`config.mk`:
```
export PLATFORM = asap7
export DESIGN_NAME = demux_14
export DESIGN_NICKNAME = d
export VERILOG_FILES = /design/src/rtl/demux_14.sv
export SDC_FILE = /design/constraint.sdc
export NUM_CORES = 1
export LEC_CHECK = 0
export BUFFER_PORTS_ARGS = -buffer_cell BUFx2_ASAP7_75t_R
export CORE_ASPECT_RATIO = 0.5
export CORE_MARGIN = 0.5
export CORE_UTILIZATION = 45
export CORNER = TC
export DETAILED_ROUTE_END_ITERATION = 8
export HOLD_SLACK_MARGIN = 15.0
export PLACE_DENSITY_LB_ADDON = 0.05
export RECOVER_POWER = 100
export SETUP_SLACK_MARGIN = 10.0
export SKIP_CTS_REPAIR_TIMING = 1
export SLEW_MARGIN = 20
export SYNTH_ARGS = -nofsm -noshare
export SYNTH_HDL_FRONTEND = slang
export SYNTH_SLANG_ARGS = --single-unit
```
`constraint.sdc`:
```
# times in ps, capacitances in fF
create_clock -name clk -period 255 [get_ports clk]
set_input_delay 12.75 -clock clk [delete_from_list [all_inputs] [get_ports clk]]
set_output_delay 12.75 -clock clk [all_outputs]
set_load 3 [all_outputs]
```
`src/rtl/demux_14.sv`:
```
// rtl/demux_14.sv - four-lane round-robin deserializer for the 4-bit lane interface
//
// Purpose: collects four consecutive valid words from the serialized stream
// and presents them on four parallel lanes with one simultaneous valid pulse.
// Optional feature macro: DEMUX_14_FLUSH_EN (adds the flush port and frame_err).
//
// Ports:
//   clk               rising-edge clock
//   reset             synchronous, active-high reset
//   data_in           serialized input word
//   valid_in          data_in is valid this cycle
//   flush             (DEMUX_14_FLUSH_EN only) emit the partial frame
//   data_0..data_3    registered lane output words
//   valid_0..valid_3  registered lane valids, one-cycle pulse per frame
//   frame_err         sticky: flush coincided with a completing 4th word
module demux_14 #(
  parameter int WIDTH = 4
) (
  input  logic             clk,
  input  logic             reset,
  input  logic [WIDTH-1:0] data_in,
  input  logic             valid_in,
`ifdef DEMUX_14_FLUSH_EN
  input  logic             flush,
`endif
  output logic [WIDTH-1:0] data_0,
  output logic [WIDTH-1:0] data_1,
  output logic [WIDTH-1:0] data_2,
  output logic [WIDTH-1:0] data_3,
  output logic             valid_0,
  output logic             valid_1,
  output logic             valid_2,
  output logic             valid_3,
  output logic             frame_err
);

  logic [1:0]       ptr;
  logic [WIDTH-1:0] stage    [4];
  logic [WIDTH-1:0] out_data [4];
  logic [3:0]       out_valid;
  logic             complete;

  // A valid word accepted at the last lane closes the frame.
  assign complete = valid_in && (ptr == 2'd3);

`ifdef DEMUX_14_FLUSH_EN
  logic [3:0]       mask;
  logic             err_r;
  logic [WIDTH-1:0] stage_nxt [4];
  logic [3:0]       mask_nxt;

  // Staging/mask as they will look after this cycle's word, so a flush
  // issued together with a valid word includes that word.
  always_comb begin
    stage_nxt = stage;
    mask_nxt  = mask;
    if (valid_in) begin
      stage_nxt[ptr] = data_in;
      mask_nxt[ptr]  = 1'b1;
    end
  end

  assign frame_err = err_r;
`else
  assign frame_err = 1'b0;
`endif

  always_ff @(posedge clk) begin
    if (reset) begin
      ptr       <= 2'd0;
      out_valid <= 4'd0;
      for (int k = 0; k < 4; k++) begin
        stage[k]    <= '0;
        out_data[k] <= '0;
      end
`ifdef DEMUX_14_FLUSH_EN
      mask  <= 4'd0;
      err_r <= 1'b0;
`endif
    end else begin
      out_valid <= 4'd0;
      if (valid_in) begin
        stage[ptr] <= data_in;
        ptr        <= ptr + 2'd1;   // wraps 3 -> 0 on completion
`ifdef DEMUX_14_FLUSH_EN
        mask[ptr]  <= 1'b1;
`endif
      end
      if (complete) begin
        // The 4th word bypasses staging straight to lane 3.
        out_data[0] <= stage[0];
        out_data[1] <= stage[1];
        out_data[2] <= stage[2];
        out_data[3] <= data_in;
        out_valid   <= 4'hF;
`ifdef DEMUX_14_FLUSH_EN
        mask <= 4'd0;
        if (flush) err_r <= 1'b1;
`endif
      end
`ifdef DEMUX_14_FLUSH_EN
      else if (flush && (mask_nxt != 4'd0)) begin
        for (int k = 0; k < 4; k++)
          out_data[k] <= mask_nxt[k] ? stage_nxt[k] : '0;
        out_valid <= mask_nxt;
        mask      <= 4'd0;
        ptr       <= 2'd0;
      end
`endif
    end
  end

  assign data_0  = out_data[0];
  assign data_1  = out_data[1];
  assign data_2  = out_data[2];
  assign data_3  = out_data[3];
  assign valid_0 = out_valid[0];
  assign valid_1 = out_valid[1];
  assign valid_2 = out_valid[2];
  assign valid_3 = out_valid[3];

endmodule

```
**Yosys cells after proc, flatten, opt, wreduce, memory -nomap -nowiden**

Memory sizes are Yosys's and may differ from the RTL's.
Cells that the tools add are included.

- Bits in registers: 6
- Memory bits (writable): 32
- Input port bits: 7
- Output and inout bits: 21
- Logic and storage cells: 28
- Memories kept: 2

Memory list:

| name | words | bits a word | read ports | clocked after Yosys merged registers in | write ports | RTL line | source |
|---|---|---|---|---|---|---|---|
| out_data | 4 | 4 | 4 | 0 | 4 | 39 | `logic [WIDTH-1:0] out_data [4];` |
| stage | 4 | 4 | 3 | 0 | 4 | 38 | `logic [WIDTH-1:0] stage [4];` |

- $add $sub $neg: 1
- Equal/unequal tests: 1
- Muxes and demuxes: 16
- Bitwise logic cells: 4
- Reductions and logical operators: 2

Operators by type and width:

| operator | count |
|---|---|
| two-way mux 4 bit | 6 |
| two-way mux 1 bit | 9 |
| OR 1 bit | 4 |
| OR reduction 4 bit | 1 |
| adder 2 x 1 -> 2 bit (second input constant) | 1 |
| == test 2 bit (second input constant) | 1 |
| two-way mux 2 bit | 1 |
| logical AND 1 bit | 1 |

**Longest topological paths before layout**

Gate-level depths: netlist (run 1).

- Depth in word-level cells: 6
- Depth in mapped cells: 5
- Depth with buffers taken out: 3

**Least setup slack after synthesis (run 1)**

OpenSTA, ideal clock, no wires.

- Path type: reg2reg
- Start: register ptr[1]
- End: memory out_data[0][0]
- Library setup time: 20.2 ps
- Data arrival time: 171.3 ps
- Data required time: 234.8 ps
- Slack: 63.6 ps
- Cell stages (with the launch flop): 5
- Buffers on the path: 1
- Clock period less this slack: 191.4 ps
- Path through: DFFHQNx1 > INVx1 > AND3x4 > BUFx4f > OA211x2

RTL lines:

| item | RTL line | source |
|---|---|---|
| start, declared | 37 | `logic [1:0] ptr;` |
| start signal, assigned | 84 | `ptr <= ptr + 2'd1;` |
| end, declared | 39 |  |

==> results of run 1 <==
## cells by family after synthesis
family / Yosys count
other cells: 1
xor+xnor: 1
buf+inv: 49
compound gates: 32
simple gates: 42
flops: 31
## through the flow
step | worst slack, ps | hold WS [ps] | area, µm² | instances
floorplan | 63.58 | 25.96 | 19.89 | 156
global route | 35.62 | 15.20 | 22.83 | 219
global placement | 56.07 | 54.67 | 21.52 | 203
CTS | 53.96 | -4.890 | 22.21 | 210
detailed placement | 52.25 | 55.04 | 21.52 | 203
finish | 41.07 | 17.62 | 22.83 | 219
## tightest hold or removal path, delay by kind of cell
family	cells	cell delay, ps
AND/OR/NAND/NOR	1	15
AO/OA/AOI/OAI	1	22
buffers and inverters	1	17
## state kept, by name (all words and copies together) (netlist names)
name       count
out_valid      1
out_data      16
stage         12
ptr            2
## power by group through the flow
stage / Clock [W] / Combinational, W / Sequential [W]
2_1_floorplan: 0 / 0.0000331 / 0.000159
3_3_place_gp: 0 / 0.0000354 / 0.000160
3_5_place_dp: 0 / 0.0000356 / 0.000160
4_1_cts: 0.0000923 / 0.0000356 / 0.000154
5_1_grt: 0.0000969 / 0.0000388 / 0.000154
6_report: 0.0000914 / 0.0000371 / 0.000154
## cell usage after synthesis (all sizes together)
| cell type | instances |
|---|---|
| NOR2 | 8 |
| AND4 | 2 |
| AND5 | 4 |
| OR4 | 16 |
| DFFHQN | 31 |
| XNOR2 | 1 |
| AND2 | 5 |
| AND3 | 2 |
| OA21 | 9 |
| OA211 | 19 |
| INV | 33 |
| OR3 | 4 |
| TIELO | 1 |
| NAND2 | 1 |
| AO21 | 4 |
| BUF | 16 |
## cell type report
type	instances	area share
sequential	31	0.3959
multi-input combinational	75	0.3423
timing repair buffer	38	0.1220
inverter	33	0.06450
tap	34	0.04342
clock buffer	7	0.03001
tie	1	0.001916
## routing by layer
metal / part of all wire / vias up / global-route usage
M7: 0 / - / 0
M6: 0 / 0 / 0
M5: 0.019 / 0 / 0.02246
M4: 0.11 / 17 / 0.03976
M3: 0.42 / 92 / 0.1302
M2: 0.45 / 791 / 0.2020
M1: - / 578 / -
## final timing paths
path / cells past startpoint / slack [ps] / endpoint / start
max: 4 / 41 / stage[2][3] / ptr[1]
min: 3 / 18 / stage[1][3] / data_in[3]
max reg2reg: 4 / 41 / stage[2][3] / ptr[1]
min reg2reg: 2 / 74 / stage[2][0] / stage[2][0]
==> key figures, run 1 <==
Final layout
  – Layout overhead on the synthesized area: 14.81%
  – Most frequent cells in the layout: BUFx2, INVx1, DFFHQNx1, OA211x2, OR4x1
  – Share of cells above drive strength 1: 0.4432
  – Register area: 9.040 µm²
  – Fillcell total: 242
  – Antenna cells: 0
  – Commonest non-fill, non-tap cell in the layout: BUFx2
  – Final core utilization: 0.5325
  – Area occupied by multi-input gates: 7.815 µm²
  – Post-layout net count: 192

STA
  – Setup TNS: 0 ps
  – Max Fclk: 4675 MHz
  – Worst-Margin Slew: 90.15 ps
  – Worst Clk Skew: 4.603 ps
  – Crit share post-route: 0.8389
  – Minimum clock period: 213.9 ps
  – Slew Limit Fails: 0
  – Slew headroom: 0.7183
  – Final hold vios: 0
  – RSZ-0062 raised after global routing: false
  – Setup violations, final: 0

Synthesis
  – Largest cells by area after synthesis: DFFHQNx1, OA211x2, OR4x1, INVx1, OA21x2
  – Synthesized instance count: 156
  – Synth Warn #: 1
  – Top-area cell type share of the netlist area: 0.4545
  – Compound-gate portion of the synthesized area: 0.1752
  – Syn avg cell area: 0.1275 µm²
  – Register area share after synthesis: 0.4545
  – Post-Syn Nets: 163
  – Yosys reg bits: 31
  – Synth cell types: 21
  – Mapped Area: 19.89 µm²
  – Simple-gate area share of the yosys netlist: 0.2097
  – Post-synthesis xor/xnor area fraction: 0.008065
  – Synthesized-area fraction occupied by adder cells: 0
  – Leading area contributor after synthesis: DFFHQNx1
  – Main combinational cell family by area after synthesis: simple AND/OR/NAND/NOR gates

Clock tree
  – Later-pin clock latency in the skew report: 50 ps
  – Clock-pin slew on the worst setup and hold paths: 30 ps
  – Clock tree sinks: 31
  – Depth of the CTS H-tree: 2
  – CTS tree: built
  – CTS Buf Count: 5
  – Root buf cell: BUFx2
  – Max Root-Sink Buffers: 2

Global route
  – First-pass GRT wire length: 596 µm
  – Remaining global-route overflow: 0
  – Vias in the first global route: 1,301
  – Pin count of the biggest net entering global routing: 32
  – Total track usage: 0.07959

Drt
  – DRT M2 WL: 165 µm
  – Vias per inst: 6.749
  – DRC violations left: 0
  – Vias: 1,478
  – Initial DRC Count: 33
  – WL per Instance: 1.680 µm
  – M3 WL: 155 µm
  – Antenna-violating nets left: 0
  – M4 WL: 39 µm
  – WL final: 368 µm
  – Initial DRT Pass Iterations: 4

Power and ir drop
  – Sw frac: 0.2586
  – P_sw: 0.00007294 W
  – Pleak: 21.75 nW
  – Pwr per Cell Area: 12,350 mW/mm²
  – Flop pwr share: 0.545
  – Clk network pwr share: 0.324
  – Internal: 0.0002091 W
  – Comb pwr share: 0.131
  – Worst VDD drop: 2.999 mV
  – Pwr Total: 0.0002821 W

Die
  – Core area: 42.88 µm²
  – Site row count: 17
  – Ports: 28
  – Die height: 5.701 µm
  – Die area: 59.30 µm²
  – Initial core utilization: 0.4638
  – Die width: 10.40 µm

Critical path
  – CP Class: register to register
  – CP startpoint kind: register
  – CP arrival: 263 ps
  – Critical-path cell list: BUFx2 -> OR3x1 -> AO21x1 -> BUFx2
  – CP max stage cell: DFFHQNx1
  – Worst Path Required: 304 ps
  – Setup crit end kind: register
  – CP Max Fanout: 16
  – Critical Path Max Stage Delay: 74 ps
  – Bufs and invs on worst path: 2
  – Family with the most delay on the worst path: flip-flops
  – Cell repeated most along the worst path: BUFx2

Placement
  – Placer congestion estimate: 0.5018
  – DP HPWL: 231.7 µm
  – Port Buffers: 26

Run status
  – Status: complete, no violations

Worst hold path
  – Hold Path Class: input port to register

Flow run
  – Max cap viols: 0
Power figures use the tool's default switching activity.
==> run 2: changes to the inputs <==
- clock period: 255 -> 200 ps (I/O delays scaled with it)
==> key figures, run 2 (synthesis gave the netlist of run 1 again) <==
Critical path
  – Setup crit end kind: register
  – CP startpoint kind: register
  – CP Max Fanout: 9
  – Worst Path Required: 248 ps
  – CP Class: register to register
  – Reg2reg path depth: 3
  – CP max stage cell: DFFHQNx1
  – CP arrival: 241 ps
  – Critical-path cell list: BUFx3 -> OR4x1 -> OA211x2
  – Critical Path Max Stage Delay: 79 ps

STA
  – Worst Clk Skew: 4.402 ps
  – Slew headroom: 0.7884
  – RSZ-0062 raised after global routing: true
  – Crit share post-route: 0.9676
  – Final worst slack: 6.478 ps
  – Max Fclk: 5167 MHz
  – Worst-Margin Slew: 67.72 ps
  – Final hold vios: 0
  – Slew Limit Fails: 0
  – Setup TNS: 0 ps
  – Setup violations, final: 0
  – Minimum clock period: 193.5 ps

Global route
  – Pin count of the biggest net entering global routing: 19
  – Total track usage: 0.07525
  – Remaining global-route overflow: 0
  – Vias in the first global route: 1,251
  – First-pass GRT wire length: 561 µm

Clock tree
  – Depth of the CTS H-tree: 2
  – Root buf cell: BUFx2
  – Clock tree sinks: 31
  – Max Root-Sink Buffers: 2
  – Later-pin clock latency in the skew report: 50 ps
  – Clock-pin slew on the worst setup and hold paths: 29 ps
  – CTS Buf Count: 5
  – CTS tree: built

Final layout
  – Fillcell total: 257
  – Commonest non-fill, non-tap cell in the layout: BUFx2
  – Antenna cells: 0
  – Area occupied by multi-input gates: 7.917 µm²
  – Layout overhead on the synthesized area: 17.89%
  – Largest regs: out_data x16, stage x12, ptr x2
  – Register area: 9.040 µm²
  – Share of cells above drive strength 1: 0.4660
  – Post-layout net count: 197
  – Most frequent cells in the layout: BUFx2, DFFHQNx1, INVx1, OA211x2, OR4x1
  – Max reg flops: 16
  – Biggest register: out_data

Die
  – Die area: 59.30 µm²
  – Initial core utilization: 0.4638
  – Ports: 28
  – Die width: 10.40 µm
  – Core area: 42.88 µm²
  – Site row count: 17
  – Die height: 5.701 µm

Placement
  – DP HPWL: 240.6 µm
  – Dpl ws: 8.577 ps
  – Port Buffers: 26
  – Placer congestion estimate: 0.5098

Drt
  – M4 WL: 32 µm
  – Antenna-violating nets left: 0
  – DRT M2 WL: 170 µm
  – DRC violations left: 0
  – Vias: 1,431
  – WL per Instance: 1.582 µm
  – WL final: 356 µm
  – Initial DRC Count: 54
  – M3 WL: 147 µm
  – Initial DRT Pass Iterations: 3
  – Vias per inst: 6.360
  – Max Used Layer: M5

Power and ir drop
  – Pwr per Cell Area: 15,530 mW/mm²
  – Pleak: 22.56 nW
  – Worst VDD drop: 3.688 mV

Run status
  – Status: complete, no violations

Flow run
  – Max cap viols: 0

Worst hold path
  – Hold Path Class: input port to register
  – Hold path depth: 4
[run 2: cell types whose count changed in the layout (fill, tap and decap cells not counted), sizes merged]
cell  delta
AND3     +1
BUF      +5
[run 2: worst paths after layout]
kind               startpoint             end  slack, ps
setup / recovery       ptr[1]  out_data[0][2]          6
hold / removal     data_in[3]     stage[2][3]         19
setup reg to reg       ptr[1]  out_data[0][2]          6
hold reg to reg   stage[2][3]     stage[2][3]         72
[run 2: area by class of cell]
| cell class | instances | share of cell area |
|---|---|---|
| well taps | 34 | 0.04229 |
| inverters | 33 | 0.06405 |
| tie cells | 1 | 0.001866 |
| repair buffers | 42 | 0.1381 |
| multi-input cells | 76 | 0.3377 |
| clock buffers | 8 | 0.03047 |
| flip-flops and latches | 31 | 0.3856 |
[run 2: critical path, delay by kind of cell, from the launching register on]
kind	cells	cell delay, ps
flip-flops	1	79
AND/OR/NAND/NOR	1	38
buffers and inverters	1	38
AO/OA/AOI/OAI	1	36
[run 2: power breakdown]
part	leakage, nW	total (W)	switching (W)	internal [W]
clock	0.784	0.000115	0.0000595	0.0000559
sequential	6.84	0.000196	0.00000402	0.000192
combinational	14.9	0.0000526	0.0000290	0.0000236
total	22.6	0.000364	0.0000924	0.000272
[run 2: layer usage]
metal	up-vias	global-route usage
M1	591	-
M2	745	0.1920
M3	75	0.1179
M4	20	0.03841
M5	0	0.02681
M6	0	0
M7	-	0
[run 2: through the flow]
stage,area (µm²),util,hold slack (ps),total power [W],std cells
finish,23.44,0.5468,18.66,0.0003641,225
detailed placement,21.97,0.5124,52.56,0.0002526,208
global route,23.44,0.5468,15.97,0.0003751,225
CTS,22.69,0.5291,-7.245,0.0003625,216
floorplan,19.90,-,23.21,0.0002454,156
global placement,21.97,0.5124,52.42,0.0002524,208
